==> config.mk <==
export PLATFORM = ihp-sg13g2
export DESIGN_NAME = fir_stream_host
export DESIGN_NICKNAME = d
export VERILOG_FILES = /design/src/rtl/fir_stream_host.sv
export SDC_FILE = /design/constraint.sdc
export NUM_CORES = 1
export LEC_CHECK = 0
export ABC_AREA = 1
export BUFFER_PORTS_ARGS = -buffer_cell sg13g2_buf_2
export CORE_ASPECT_RATIO = 0.6
export CORE_MARGIN = 20
export CORE_UTILIZATION = 38
export DETAILED_ROUTE_END_ITERATION = 8
export HOLD_SLACK_MARGIN = 0.05
export SETUP_SLACK_MARGIN = 0.4
export SYNTH_ARGS = -nofsm -noshare
export SYNTH_HDL_FRONTEND = slang
export SYNTH_SLANG_ARGS = --single-unit
==> constraint.sdc <==
create_clock -name clk_i -period 4 [get_ports clk_i]
set_input_delay 0 -clock clk_i [delete_from_list [all_inputs] [get_ports clk_i]]
set_output_delay 0 -clock clk_i [all_outputs]
set_load 0.05 [all_outputs]
==> src/rtl/fir_stream_host.sv <==
// rtl/fir_stream_host.sv - sample-side host for the fp32 FIR engine
//
// Buffers upstream samples in an input FIFO and feeds them to the FIR one per
// fir_next strobe. FIR results flagged by fir_ready go into a show-ahead
// output FIFO. After num_samples consumptions it raises fir_stop, waits for the
// final result, pulses done and returns to idle.
//
// Ports:
//   clk_i, rst_i                 clock, asynchronous active-high reset
//   wr_en_i, wr_data_i, full_o   upstream sample write side
//   run_i, num_samples_i         run start and length (0 behaves as 1)
//   fir_sample_o, fir_next_i     sample presented to the FIR / consume strobe
//   fir_ready_i, fir_result_i    FIR result strobe and data
//   fir_stop_o                   end-of-run indication to the FIR
//   rd_en_i, rd_data_o, empty_o  result read side (show-ahead)
//   busy_o, done_o               run status
//   underrun_o, overflow_o       sticky error flags, cleared on run

module fir_stream_host #(
   parameter int IN_DEPTH  = 16,
   parameter int OUT_DEPTH = 16
) (
   input  logic        clk_i,
   input  logic        rst_i,
   input  logic        wr_en_i,
   input  logic [31:0] wr_data_i,
   output logic        full_o,
   input  logic        run_i,
   input  logic [15:0] num_samples_i,
   output logic [31:0] fir_sample_o,
   input  logic        fir_next_i,
   input  logic        fir_ready_i,
   input  logic [31:0] fir_result_i,
   output logic        fir_stop_o,
   input  logic        rd_en_i,
   output logic [31:0] rd_data_o,
   output logic        empty_o,
   output logic        busy_o,
   output logic        done_o,
   output logic        underrun_o,
   output logic        overflow_o
);

   localparam int IAW = $clog2(IN_DEPTH);
   localparam int OAW = $clog2(OUT_DEPTH);

   typedef enum logic [1:0] {
      ST_IDLE,
      ST_STREAM,
      ST_DRAIN,
      ST_DONE
   } state_t;

   state_t      state_q;
   logic [15:0] remaining_q;
   logic        fir_stop_q;
   logic        done_q;
   logic        underrun_q;
   logic        overflow_q;

   logic [31:0]  in_mem  [IN_DEPTH];
   logic [31:0]  out_mem [OUT_DEPTH];
   logic [IAW:0] in_wptr_q, in_wptr_d, in_rptr_q, in_rptr_d;
   logic [OAW:0] out_wptr_q, out_wptr_d, out_rptr_q, out_rptr_d;

   logic in_empty, in_full, out_empty, out_full;
   logic in_push, in_pop, out_req, out_push, out_pop, out_drop;

   // Pointers carry one extra wrap bit: equal pointers mean empty, equal
   // addresses with differing wrap bits mean full.
   always_comb begin
      in_empty   = (in_wptr_q == in_rptr_q);
      in_full    = (in_wptr_q[IAW] != in_rptr_q[IAW]) &&
                   (in_wptr_q[IAW-1:0] == in_rptr_q[IAW-1:0]);
      out_empty  = (out_wptr_q == out_rptr_q);
      out_full   = (out_wptr_q[OAW] != out_rptr_q[OAW]) &&
                   (out_wptr_q[OAW-1:0] == out_rptr_q[OAW-1:0]);

      // A write while full is dropped even if a pop frees a slot this cycle.
      in_push    = wr_en_i && !in_full;
      in_pop     = (state_q == ST_STREAM) && fir_next_i && !in_empty;

      // A result arriving while full is dropped even if a read frees a slot.
      out_req    = fir_ready_i && ((state_q == ST_STREAM) || (state_q == ST_DRAIN));
      out_push   = out_req && !out_full;
      out_drop   = out_req && out_full;
      out_pop    = rd_en_i && !out_empty;

      in_wptr_d  = in_wptr_q  + {{IAW{1'b0}}, in_push};
      in_rptr_d  = in_rptr_q  + {{IAW{1'b0}}, in_pop};
      out_wptr_d = out_wptr_q + {{OAW{1'b0}}, out_push};
      out_rptr_d = out_rptr_q + {{OAW{1'b0}}, out_pop};
   end

   always_ff @(posedge clk_i or posedge rst_i) begin
      if (rst_i) begin
         in_wptr_q  <= '0;
         in_rptr_q  <= '0;
         out_wptr_q <= '0;
         out_rptr_q <= '0;
      end else begin
         in_wptr_q  <= in_wptr_d;
         in_rptr_q  <= in_rptr_d;
         out_wptr_q <= out_wptr_d;
         out_rptr_q <= out_rptr_d;
      end
   end

   // Storage arrays are not reset; reads are masked while a FIFO is empty.
   always_ff @(posedge clk_i) begin
      if (in_push) begin
         in_mem[in_wptr_q[IAW-1:0]] <= wr_data_i;
      end
      if (out_push) begin
         out_mem[out_wptr_q[OAW-1:0]] <= fir_result_i;
      end
   end

   always_ff @(posedge clk_i or posedge rst_i) begin
      if (rst_i) begin
         state_q     <= ST_IDLE;
         remaining_q <= '0;
         fir_stop_q  <= 1'b0;
         done_q      <= 1'b0;
         underrun_q  <= 1'b0;
         overflow_q  <= 1'b0;
      end else begin
         done_q <= 1'b0;
         if (out_drop) begin
            overflow_q <= 1'b1;
         end
         case (state_q)
            ST_IDLE: begin
               fir_stop_q <= 1'b0;
               if (run_i) begin
                  remaining_q <= (num_samples_i == 16'd0) ? 16'd1 : num_samples_i;
                  underrun_q  <= 1'b0;
                  overflow_q  <= 1'b0;
                  state_q     <= ST_STREAM;
               end
            end
            ST_STREAM: begin
               // Every consume strobe counts toward the run, even when the
               // FIFO had nothing to give (that case is flagged as underrun).
               if (fir_next_i) begin
                  if (in_empty) begin
                     underrun_q <= 1'b1;
                  end
                  remaining_q <= remaining_q - 16'd1;
                  if (remaining_q == 16'd1) begin
                     fir_stop_q <= 1'b1;
                     state_q    <= ST_DRAIN;
                  end
               end
            end
            ST_DRAIN: begin
               if (fir_ready_i) begin
                  fir_stop_q <= 1'b0;
                  done_q     <= 1'b1;
                  state_q    <= ST_DONE;
               end
            end
            ST_DONE: begin
               state_q <= ST_IDLE;
            end
            default: state_q <= ST_IDLE;
         endcase
      end
   end

   assign full_o       = in_full;
   assign empty_o      = out_empty;
   assign fir_sample_o = ((state_q == ST_STREAM) && !in_empty) ?
                         in_mem[in_rptr_q[IAW-1:0]] : 32'd0;
   assign rd_data_o    = out_empty ? 32'd0 : out_mem[out_rptr_q[OAW-1:0]];
   assign fir_stop_o   = fir_stop_q;
   assign busy_o       = (state_q != ST_IDLE);
   assign done_o       = done_q;
   assign underrun_o   = underrun_q;
   assign overflow_o   = overflow_q;

endmodule

### Yosys cells after proc, flatten, opt, wreduce, memory -nomap -nowiden

Memory sizes are Yosys's and may differ from the RTL's.
Cells that the tools add are included.

* reduce and logical (&&, ||, !) cells: 24
* multiplexer cells: 28
* add/sub/neg operators: 5
* equality and inequality tests: 15

Operator list (count)
* $mux 32: 2
* $mux 16: 3
* $pmux 16 s2: 1
* $add 5x1->5: 4
* $eq 16x1->1 const B: 1
* $logic_not 16->1: 1
* $sub 16x1->16 const B: 1
* $mux 1: 15
* $reduce_and 4->1: 3
* $eq 5x5->1: 2
* $logic_and 1x1->1: 10
* $eq 4x4->1: 2
* $mux 2: 4
* $ne 2x2->1 const B: 4
* $pmux 2 s4: 1
* $eq 2x2->1 const B: 2
* $logic_not 1->1: 4
* $reduce_bool 2->1: 2
* $pmux 1 s3: 1
* $reduce_and 3->1: 1
* $reduce_bool 3->1: 1
* $eq 2x1->1 const B: 1
* $logic_not 2->1: 1
* $ne 1x1->1: 2
* other kinds (3): 3

* input port bits: 87
* word-level logic and storage cells: 84
* bits in writable memories: 1024
* memories: 2
* register bits after elaboration: 42
* output and inout port bits: 71

Memories
* in_mem: depth 16, width 32, rd ports 1, clocked after memory_dff 0, write ports 1, RTL line 61 `logic [31:0] in_mem [IN_DEPTH];`
* out_mem: depth 16, width 32, rd ports 1, clocked after memory_dff 0, write ports 1, RTL line 62 `logic [31:0] out_mem [OUT_DEPTH];`

### Logic depth before layout (Yosys ltp)

Gate-level depths: netlist of the first run.

* depth after elaboration: 7
* mapped depth: 17
* mapped depth without buffers: 10

### Worst setup path after synthesis of the first run

OpenSTA, ideal clock, no wires.

* kind: register -> register
* start point: register state_q[0]
* end point: memory out_mem[15][10]
* data arrival time: 1.289 ns
* library setup time: 0.127 ns
* cell stages (with the launch flop): 17
* clock period less this slack: 1.416 ns
* data required time: 3.873 ns
* setup slack: 2.584 ns
* buffers on the path: 7
* path through: dfrbpq_1 buf_16 inv_8 nor2_2 buf_8 nor2_2 nor2_2 and2_2 buf_8 nand2_2 nor2_2 buf_8 nand2_2 buf_8 buf_16 buf_16 o21ai_1

* longest elaborated chain between the ends: 6
* elaborated cells between the ends (all ways): 7
* those cells by class: eq/ne (2); mux (2); reduce/logical (3)

RTL lines
* from (decl): RTL line 54 `state_t state_q;`
* from (signal assigned): RTL line 121 `state_q <= ST_IDLE;`
* from (signal assigned): RTL line 139 `state_q <= ST_STREAM;`
* from (signal assigned): RTL line 152 `state_q <= ST_DRAIN;`
* $eq 2x1->1 or $eq 2x2->1 (tied branches): RTL line 84 `out_req = fir_ready_i && ((state_q == ST_STREAM) || (state_q == ST_DRAIN));`
* $logic_or 1x1->1 (*): RTL line 84
* $logic_and 1x1->1 (*): RTL line 84
* $logic_and 1x1->1 (*): RTL line 85 `out_push = out_req && !out_full;`
* $mux 1 (*): RTL line 114 `if (out_push) begin`
* $mux 1 (implied by the code) (*): RTL line 115 `out_mem[out_wptr_q[OAW-1:0]] <= fir_result_i;`
* to (decl): RTL line 62

Mark *: on every way between the ends. The rest lies on a longest branch, timed or not.

### Final worst setup path of the first run

* start point: register out_rptr_q[0]
* end point: output rd_data_o[9]

* longest elaborated chain between the ends: 2
* elaborated cells between the ends (all ways): 3
* those cells by class: eq/ne (1); mux (1); memory (1)

RTL lines
* from (decl): RTL line 64 `logic [OAW:0] out_wptr_q, out_wptr_d, out_rptr_q, out_rptr_d;`
* from (signal assigned): RTL line 105 `out_rptr_q <= out_rptr_d;`
* $mem_v2 16x32 or $eq 5x5->1 (tied branches)
* $mux 32 (*): RTL line 175 `assign rd_data_o = out_empty ? 32'd0 : out_mem[out_rptr_q[OAW-1:0]];`
* to (decl): RTL line 36 `output logic [31:0] rd_data_o,`

Marked as above.

==> impl_metrics.tcl, run 1 <==
set metrics [dict create \
    outcome "finished, violations left" \
    rsz0062_at_grt "false" \
    wl_metal4_um 4165 \
    power_w 0.04468 \
    wirelength_um 206700 \
    clockRootBuffer "buf_16" \
    die_x_um 686.8 \
    areaGrowthSynthToFinish_pct 17.36 \
    crit_slowest_cell "buf_1" \
    sequentialPowerShare_pct 50.5 \
    setup_viol 0 \
    drt-metal2-wl_um 95370 \
    fin_crit_sh_pct 68.14 \
    slew-limit-headroom_pct 77.64 \
    wl_per_cell_um 27.87 \
    cp-start-kind "flip-flop" \
    yosys-top-cells-count "1319 x o21ai_1, 1198 x nand2_1, 1066 x dfrbpq_1" \
    drv_fanout 1 \
    syn_inst 5732 \
    gr-total-overflow 0 \
    clkTransAtPathRegs_ns 0.03 \
    fin_nets 7498 \
    hp-class "in -> reg" \
    gp_congestion 0.4745 \
    worstPathMaxFanout 8 \
    ir_drop_mv 28.18 \
    period_needed_ns 2.726 \
    grt_use_total_pct 8.835 \
    yosysUniqueCellTypes 33 \
    synth_most_common_cell "o21ai_1" \
    synth_top_cell_by_area "dfrbpq_1" \
    hpwl_um 157700 \
    final_util_pct 45.35 \
    drive_gt1_share_pct 6.917 \
    cts_num_sinks 1066 \
    htree_levels 5 \
    violations "max-fanout violations" \
    maxCapViolCount 0 \
    cts_made_buffers 183 \
    seq_area_frac_synth_pct 54.75 \
    slew_violations 0 \
    crit_top_cell "buf_1" \
    path_class "reg -> out" \
    wl_metal3_um 107100 \
    postRouteAntennaNets 0 \
    route.detailed.drc 0 \
    ys_top_cells_by_area "dfrbpq_1 55%, o21ai_1 13%, nand2_1 9.1%" \
    crit_chain "buf_1, inv_1, buf_1, buf_1, buf_1, buf_1, buf_1, nand2_1, a221oi_1, nor3_1, nor3_1, buf_2" \
    crit_arrival_ns 2.73 \
    portBuffers 157 \
    clock_power_share_pct 23.2 \
    p_switching_w 0.01312 \
    postCtsResizedCells 0 \
    nWellTaps 0 \
    routed-via-count 43320 \
    slowest_delay_ns 0.28 \
    drtIter0Drc 1876 \
    synth-seq-cells 1066 \
    viasPerCell 5.840 \
    worstPathRequired_ns 4.00 \
    antenna_found_initial 1 \
    setup-tns-final_ns 0 \
    synthDominantCellAreaShare_pct 54.75 \
    synthFlopType "dfrbpq_1" \
    grt_max_degree 17 \
    cpLargestDelayFamily "buffers and inverters" \
    grt_pass1_vias 44550 \
    crit_buf_inv 8 \
    die-area_mm2 0.2940 \
    rows 101 \
    hold_viol_final 0 \
    drtPass1Iterations 5 \
    powerDensity_mw_per_mm2 399.1 \
    start_util_pct 38.64 \
    power_switching_share_pct 29.36 \
    insertion_delay_ns 0.43 \
    ioPinCount 158 \
    grt_pass1_wl_um 313700 \
    cts_tree "built" \
    core_area_mm2 0.2468 \
    p_int_w 0.03155 \
    avgSynthCellArea_um2 16.64 \
    clk_path_buf_depth 4 \
    holdWs_ns 0.1609 \
    synth_area_mm2 0.09539 \
    endpoint_kind "output pin" \
    combPwrFrac_pct 26.2 \
    finalClockSkew_ns 0.01828 \
    max_freq_ghz 0.3669 \
    worst_slew_pin_slew_ns 0.5606 \
    die_h_um 428.1 \
    p_leak_nw 9053 \
    yosysWarnings 1 \
]
## worst min-delay path: cells and delay by family
| family | cells | cell delay (ns) |
|---|---|---|
| AO/OA/AOI/OAI | 1 | 0.07 |
| buffers and inverters | 3 | 0.48 |
## cell usage in the layout (no fill, tap or decap)
master         synthesis  routed
a21o_1                 5       5
a21oi_1              532     532
a221oi_1             122     122
a22oi_1                8       8
and2_1                 2       2
and2_2                 1       1
and3_1                32      32
antennanp              0       1
buf_1                238     755
buf_16                30     190
buf_2                 71     161
buf_4                 59       1
dfrbpq_1            1066    1066
dlygate4sd3_1          0      99
inv_1                372     372
inv_2                  1       1
inv_8                  1       1
nand2_1             1198    1198
nand2_2              141     141
nand2b_1               5       5
nand2b_2               1       1
nand3_1              201     201
nand3b_1               1       1
nand4_1                3       3
nor2_1                25      25
nor2_2                13      13
nor2b_1                6       6
nor3_1                95      95
nor3_2                 3       3
nor4_1                 6       6
o21ai_1             1319    1319
tiehi                  1    1024
xnor2_1               26      26
xor2_1                 1       1
## final cells by class
class	instances	area, um^2
fillers	14610	134900
flip-flops and latches	1066	52220
multi-input cells	3746	33050
clock buffers	190	8618
repair buffers	1016	8571
tie cells	1024	7432
inverters	374	2050
diodes	1	5.443
## final timing paths
check | end | start | depth (start not counted) | slack, ns
max reg2reg | in_mem[13][2] | in_rptr_q[3] | 11 | 1.68
min | in_mem[14][11] | wr_data_i[11] | 4 | 0.16
min reg2reg | out_mem[13][3] | out_mem[13][3] | 2 | 0.29
max | rd_data_o[9] | out_rptr_q[0] | 12 | 1.27
min in group asynchronous | underrun_o | rst_i | 3 | 0.39
max in group asynchronous | out_rptr_q[1] | rst_i | 5 | 3.16
## sequential cells by signal, summed over array words and instances (netlist names)
signal / flops
done_o: 1
fir_stop_o: 1
in_mem: 512
in_rptr_q: 5
in_wptr_q: 5
out_mem: 512
out_rptr_q: 5
out_wptr_q: 5
overflow_o: 1
remaining_q: 16
state_q: 2
underrun_o: 1
## layer usage
layer	part of all wire (%)	vias to the layer above	GRT usage (%)
Metal4	2.0	20	0.06127
Metal2	46	20090	18.33
Metal1	-	22440	-
Metal3	52	769	16.99
Metal5	0.065	-	0
## power groups by stage
| stage | sequential (W) | combinational, W | clock [W] |
|---|---|---|---|
| 2_1_floorplan | 0.0220 | 0.00861 | 0 |
| 3_5_place_dp | 0.0227 | 0.0115 | 0 |
| 3_3_place_gp | 0.0226 | 0.0112 | 0 |
| 4_1_cts | 0.0226 | 0.0117 | 0.0104 |
| 6_report | 0.0226 | 0.0117 | 0.0104 |
| 5_1_grt | 0.0229 | 0.0131 | 0.0109 |
## cells by family (layout without fill, tap and decap cells)
group	Yosys count	in the layout	synth area share [%]
AOI/OAI and AO/OA	1986	1986	19.62
and+or+nand+nor	1733	1733	14.62
DFF	1066	1066	54.75
other	1	1025	0.007608
buffers and inverters	919	1580	10.59
xor gates and xnor gates	27	27	0.4109
## what timing repair did
action	4_1_cts	5_1_grt
hold buffers	99	0
setup buffers	0	0
setup endpoints to repair	0	0
hold endpoints to repair	756	0
## through the flow
stage,instances,area (um^2),setup slack (ns)
after global routing,7416,111900,0.9387
after CTS,7416,111900,1.162
after global placement,7127,101700,1.760
after floorplan,6755,102800,2.584
after detailed placement,7127,101700,1.714
final,7417,112000,1.274
Note: power is estimated with default switching activity, not from simulation.
==> inputs of run 2 (changes only) <==
- clock period: 4 -> 2.4 ns (I/O delays scaled with it)
==> impl_metrics.tcl, run 2 (same netlist as run 1, synthesis figures left out) <==
set metrics [dict create \
    hpwl_um 163000 \
    cts_made_buffers 183 \
    slew-limit-headroom_pct 81.80 \
    crit_chain "buf_1, xnor2_1, nand2_1, nor2_2, nand2b_2, and2_2, nand2_2, nor2_2, nand2_2, buf_4, buf_1, o21ai_1" \
    die-area_mm2 0.2940 \
    final_common_cell "o21ai_1" \
    multi_input_area_mm2 0.03336 \
    fillers 14450 \
    ioPinCount 158 \
    drive_gt1_share_pct 11.72 \
    grt_max_degree 17 \
    crit_arrival_ns 2.22 \
    nWellTaps 0 \
    wirelength_um 215900 \
    maxCapViolCount 0 \
    cts_num_sinks 1066 \
    portBuffers 157 \
    clkTransAtPathRegs_ns 0.03 \
    insertion_delay_ns 0.43 \
    setup_ws_ns 0.4663 \
    grt_pass1_wl_um 323500 \
    fin_crit_sh_pct 80.57 \
    slowest_delay_ns 0.30 \
    hp-class "in -> reg" \
    fin_cells 7544 \
    worstPathRequired_ns 2.69 \
    path_class "reg -> reg" \
    clk_path_buf_depth 4 \
    worstPathMaxFanout 8 \
    wl_per_cell_um 28.62 \
    power_w 0.07746 \
    rows 101 \
    cp-start-kind "flip-flop" \
    crit_slowest_cell "nand2_2" \
    gp_congestion 0.4777 \
    areaGrowthSynthToFinish_pct 21.21 \
    period_needed_ns 1.934 \
    p_leak_nw 8911 \
    core_area_mm2 0.2468 \
    viasPerCell 5.806 \
    wl_metal3_um 110700 \
    endpoint_kind "flip-flop" \
    start_util_pct 38.64 \
    routed-via-count 43800 \
    ir_drop_mv 17.20 \
    gr-total-overflow 0 \
    route.detailed.drc 0 \
    drtPass1Iterations 5 \
    placedCellCount 7222 \
    powerDensity_mw_per_mm2 669.9 \
    htree_levels 5 \
    rsz0062_at_grt "true" \
    grt_use_total_pct 9.194 \
    wl_metal4_um 5123 \
    postRouteAntennaNets 0 \
    die_x_um 686.8 \
    setup_viol 0 \
    setup-tns-final_ns 0 \
    clockRootBuffer "buf_16" \
    drtIter0Drc 2107 \
    hold_viol_final 0 \
    finalClockSkew_ns 0.01883 \
    antenna_found_initial 2 \
    final_cell_mix "1319 x o21ai_1, 1193 x nand2_1, 1059 x dfrbpq_1, 1024 x tiehi, 573 x buf_1" \
    seq_area_mm2 0.05223 \
    max_freq_ghz 0.5171 \
    final_util_pct 46.84 \
    drv_fanout 1 \
    outcome "finished, violations left" \
    worst_slew_pin_slew_ns 0.4563 \
    fin_nets 7626 \
    grt_pass1_vias 45040 \
    antenna_cells 0 \
    drt-metal2-wl_um 100100 \
    slew_violations 0 \
    violations "max-fanout violations" \
    cts_tree "built" \
    die_h_um 428.1 \
    dpl_worst_slack_ns 0.3940 \
]
==> run 2: cell types whose count changed in the layout (fill, tap and decap cells not counted), moves of 9 or more <==
| cell | change |
|---|---|
| buf_4 | +120 |
| buf_2 | +107 |
| buf_1 | -182 |
| buf_8 | +74 |
| nor3_1 | -39 |
| nor3_2 | +39 |
| inv_1 | -9 |
==> run 2: per-layer routing <==
layer / track usage [%] / up-vias / part of all wire (%)
Metal5: 0.01135 / - / 0.0093
Metal4: 0.1253 / 6 / 2.4
Metal3: 17.52 / 853 / 51
Metal2: 19.19 / 20230 / 46
Metal1: - / 22720 / -
==> run 2: where the power goes <==
part	total (W)	internal, W	switching [W]
Clock	0.0173	0.0115	0.00574
Sequential	0.0377	0.0347	0.00301
Combinational	0.0225	0.00866	0.0138
==> run 2: final cells by class <==
cell class | count | area share [%]
clock buffer | 190 | 7.454
inverter | 374 | 1.812
multi-input combinational | 3746 | 28.85
sequential | 1066 | 45.18
tie | 1024 | 6.428
timing repair buffer | 1144 | 10.28
==> run 2: repair_timing <==
| item | 4_1_cts | 5_1_grt |
|---|---|---|
| pin swaps | 7 | 47 |
| endpoints found under the setup margin | 67 | 150 |
| resized for setup | 274 | 239 |
| setup buffers | 1 | 24 |
| hold endpoints to repair | 777 | 0 |
| hold buffers | 107 | 0 |
==> run 2: final timing paths <==
kind | from | end | slack [ns] | depth (start not counted)
max in group asynchronous | rst_i | out_wptr_q[0] | 1.34 | 6
worst max-delay path | out_rptr_q[0] | out_mem[15][4] | 0.47 | 12
worst min register to register | in_mem[8][2] | in_mem[8][2] | 0.29 | 2
worst min-delay path | fir_result_i[13] | out_mem[4][13] | 0.16 | 4
worst max register to register | out_rptr_q[0] | out_mem[15][4] | 0.47 | 12
min in group asynchronous | rst_i | in_wptr_q[0] | 0.47 | 3
==> run 2: metrics by stage <==
step                      hold WS, ns  cell area, um^2
after floorplan                0.1097           102800
after global placement         0.1908           102800
after detailed placement       0.1971           102800
after CTS                     0.05016           114100
after global routing          0.06288           115600
final                          0.1617           115600
==> run 2: worst max-delay path, delay by kind of cell, from the launching register on <==
family	cells	cell delay [ns]
XOR/XNOR	1	0.10
buffers and inverters	3	0.49
AO/OA/AOI/OAI	1	0.12
AND/OR/NAND/NOR	7	0.83
flip-flops	1	0.24
==> inputs of run 3 (changes only) <==
- clock period: 2.4 -> 1.9 ns (I/O delays scaled with it)
==> impl_metrics.tcl, run 3 (same netlist as run 1, synthesis figures left out) <==
set metrics [dict create \
    clockRootBuffer "buf_16" \
    maxCapViolCount 0 \
    setup_viol 0 \
    holdWs_ns 0.1674 \
    wl_metal3_um 110200 \
    grt_use_total_pct 9.199 \
    final_common_cell "o21ai_1" \
    viasPerCell 5.811 \
    worstPathRequired_ns 2.19 \
    hpwl_um 161100 \
    route.detailed.drc 0 \
    design_area_mm2 0.1234 \
    grt_pass1_wl_um 324200 \
    hold_viol_final 0 \
    finalClockSkew_ns 0.01921 \
    hp-class "in -> reg" \
    gr-total-overflow 0 \
    endpoint_kind "flip-flop" \
    slew-limit-headroom_pct 84.55 \
    ioPinCount 158 \
    drv_fanout 1 \
    drive_gt1_share_pct 15.98 \
    drtPass1Iterations 5 \
    crit_chain "buf_1, xnor2_1, nand2_1, nor2_2, nand2_2, nand2_2, nor3_2, nand2_1, buf_2, buf_1, nand2_1, o21ai_1" \
    rows 101 \
    crit_top_cell "nand2_1" \
    max_freq_ghz 0.5682 \
    fin_nets 7749 \
    cts_tree "built" \
    die-area_mm2 0.2940 \
    wl_per_cell_um 28.64 \
    period_needed_ns 1.760 \
    die_h_um 428.1 \
    wl_metal4_um 5677 \
    grt_max_degree 17 \
    gp_congestion 0.4738 \
    clkTransAtPathRegs_ns 0.02 \
    cp-start-kind "flip-flop" \
    crit_arrival_ns 2.05 \
    htree_levels 5 \
    combPwrFrac_pct 33.9 \
    sequentialPowerShare_pct 45.3 \
    power_switching_share_pct 28.60 \
    nWellTaps 0 \
    wirelength_um 219600 \
    insertion_delay_ns 0.43 \
    crit_slowest_cell "dfrbpq_2" \
    portBuffers 157 \
    routed-via-count 44550 \
    slew_violations 0 \
    cts_num_sinks 1066 \
    p_switching_w 0.03013 \
    start_util_pct 38.64 \
    r2r_cells 12 \
    place_area_mm2 0.1041 \
    hold_depth 4 \
    violations "max-fanout violations" \
    ir_drop_mv 27.37 \
    p_leak_nw 8682 \
    grt_pass1_vias 45360 \
    worstPathMaxFanout 8 \
    slowest_delay_ns 0.22 \
    antenna_found_initial 1 \
    powerDensity_mw_per_mm2 853.8 \
    antenna_cells 0 \
    rsz0062_at_grt "true" \
    outcome "finished, violations left" \
    areaGrowthSynthToFinish_pct 29.36 \
    cts_made_buffers 183 \
    drt-metal2-wl_um 103600 \
    final_util_pct 49.99 \
    fillers 13730 \
    worst_slew_pin_slew_ns 0.3874 \
    drtIter0Drc 2042 \
    final_cell_mix "1319 x o21ai_1, 1165 x nand2_1, 1055 x dfrbpq_1, 1024 x tiehi, 489 x a21oi_1" \
    fin_crit_sh_pct 92.63 \
    core_area_mm2 0.2468 \
    postRouteAntennaNets 0 \
    path_class "reg -> reg" \
    die_x_um 686.8 \
    seq_area_mm2 0.05224 \
    p_int_w 0.07522 \
    clk_path_buf_depth 4 \
    multi_input_area_mm2 0.03389 \
    clock_power_share_pct 20.8 \
]
## run 3: changes by cell type in the layout (fill, tap and decap cells not counted), sizes merged
cell	before	now
buf	1227	1358
dlygate4sd3	107	99
## run 3: layout make-up
type                    instances  area share [%]
tie cells                    1024           6.023
clock buffers                 190           6.985
multi-input cells            3746           27.47
repair buffers               1267           15.48
inverters                     374           1.707
flip-flops and latches       1066           42.34
## run 3: worst max-delay path, delay by kind of cell, from the launching register on
kind	cells	cell delay, ns
AOI/OAI and AO/OA	1	0.05
xor gates and xnor gates	1	0.10
buffers and inverters	3	0.51
DFF	1	0.22
and+or+nand+nor	7	0.75
## run 3: through the flow
stage	total power [W]	std cells	setup TNS, ns	setup slack [ns]
final	0.1054	7667	0	0.1400
after global routing	0.1100	7667	-0.3413	-0.05797
after CTS	0.1001	7594	0	0.05189
after detailed placement	0.07316	7279	0	0.1291
after global placement	0.07241	7279	0	0.1801
after floorplan	0.06444	6755	0	0.4836
## run 3: what timing repair did
item                                   4_1_cts  5_1_grt
pin swaps                                  107      197
setup buffers                               26       73
resized for setup                          650      531
endpoints found under the hold margin      771        0
setup endpoints to repair                  864     1092
hold buffers                                99        0
## run 3: routing by layer
| metal | global-route usage, % | vias to the layer above | part of all wire, % |
|---|---|---|---|
| Metal3 | 17.41 | 899 | 50 |
| Metal5 | 0 | - | 0.056 |
| Metal2 | 19.33 | 20650 | 47 |
| Metal4 | 0.1574 | 16 | 2.6 |
| Metal1 | - | 22990 | - |
## run 3: final timing paths
check,startpoint,to,slack [ns]
setup / recovery,in_rptr_q[2],in_mem[14][14],0.14
hold / removal,wr_data_i[11],in_mem[9][11],0.17
setup reg to reg,in_rptr_q[2],in_mem[14][14],0.14
hold reg to reg,in_mem[11][12],in_mem[11][12],0.29
max in group asynchronous,rst_i,remaining_q[1],1.10
min in group asynchronous,rst_i,in_rptr_q[1],0.47
## run 3: power groups by stage
stage	clock (W)	sequential [W]	combinational, W
final	0.0219	0.0477	0.0358
after global routing	0.0228	0.0484	0.0387
after CTS	0.0220	0.0476	0.0305
after detailed placement	0	0.0478	0.0254
after global placement	0	0.0476	0.0248
after floorplan	0	0.0463	0.0181
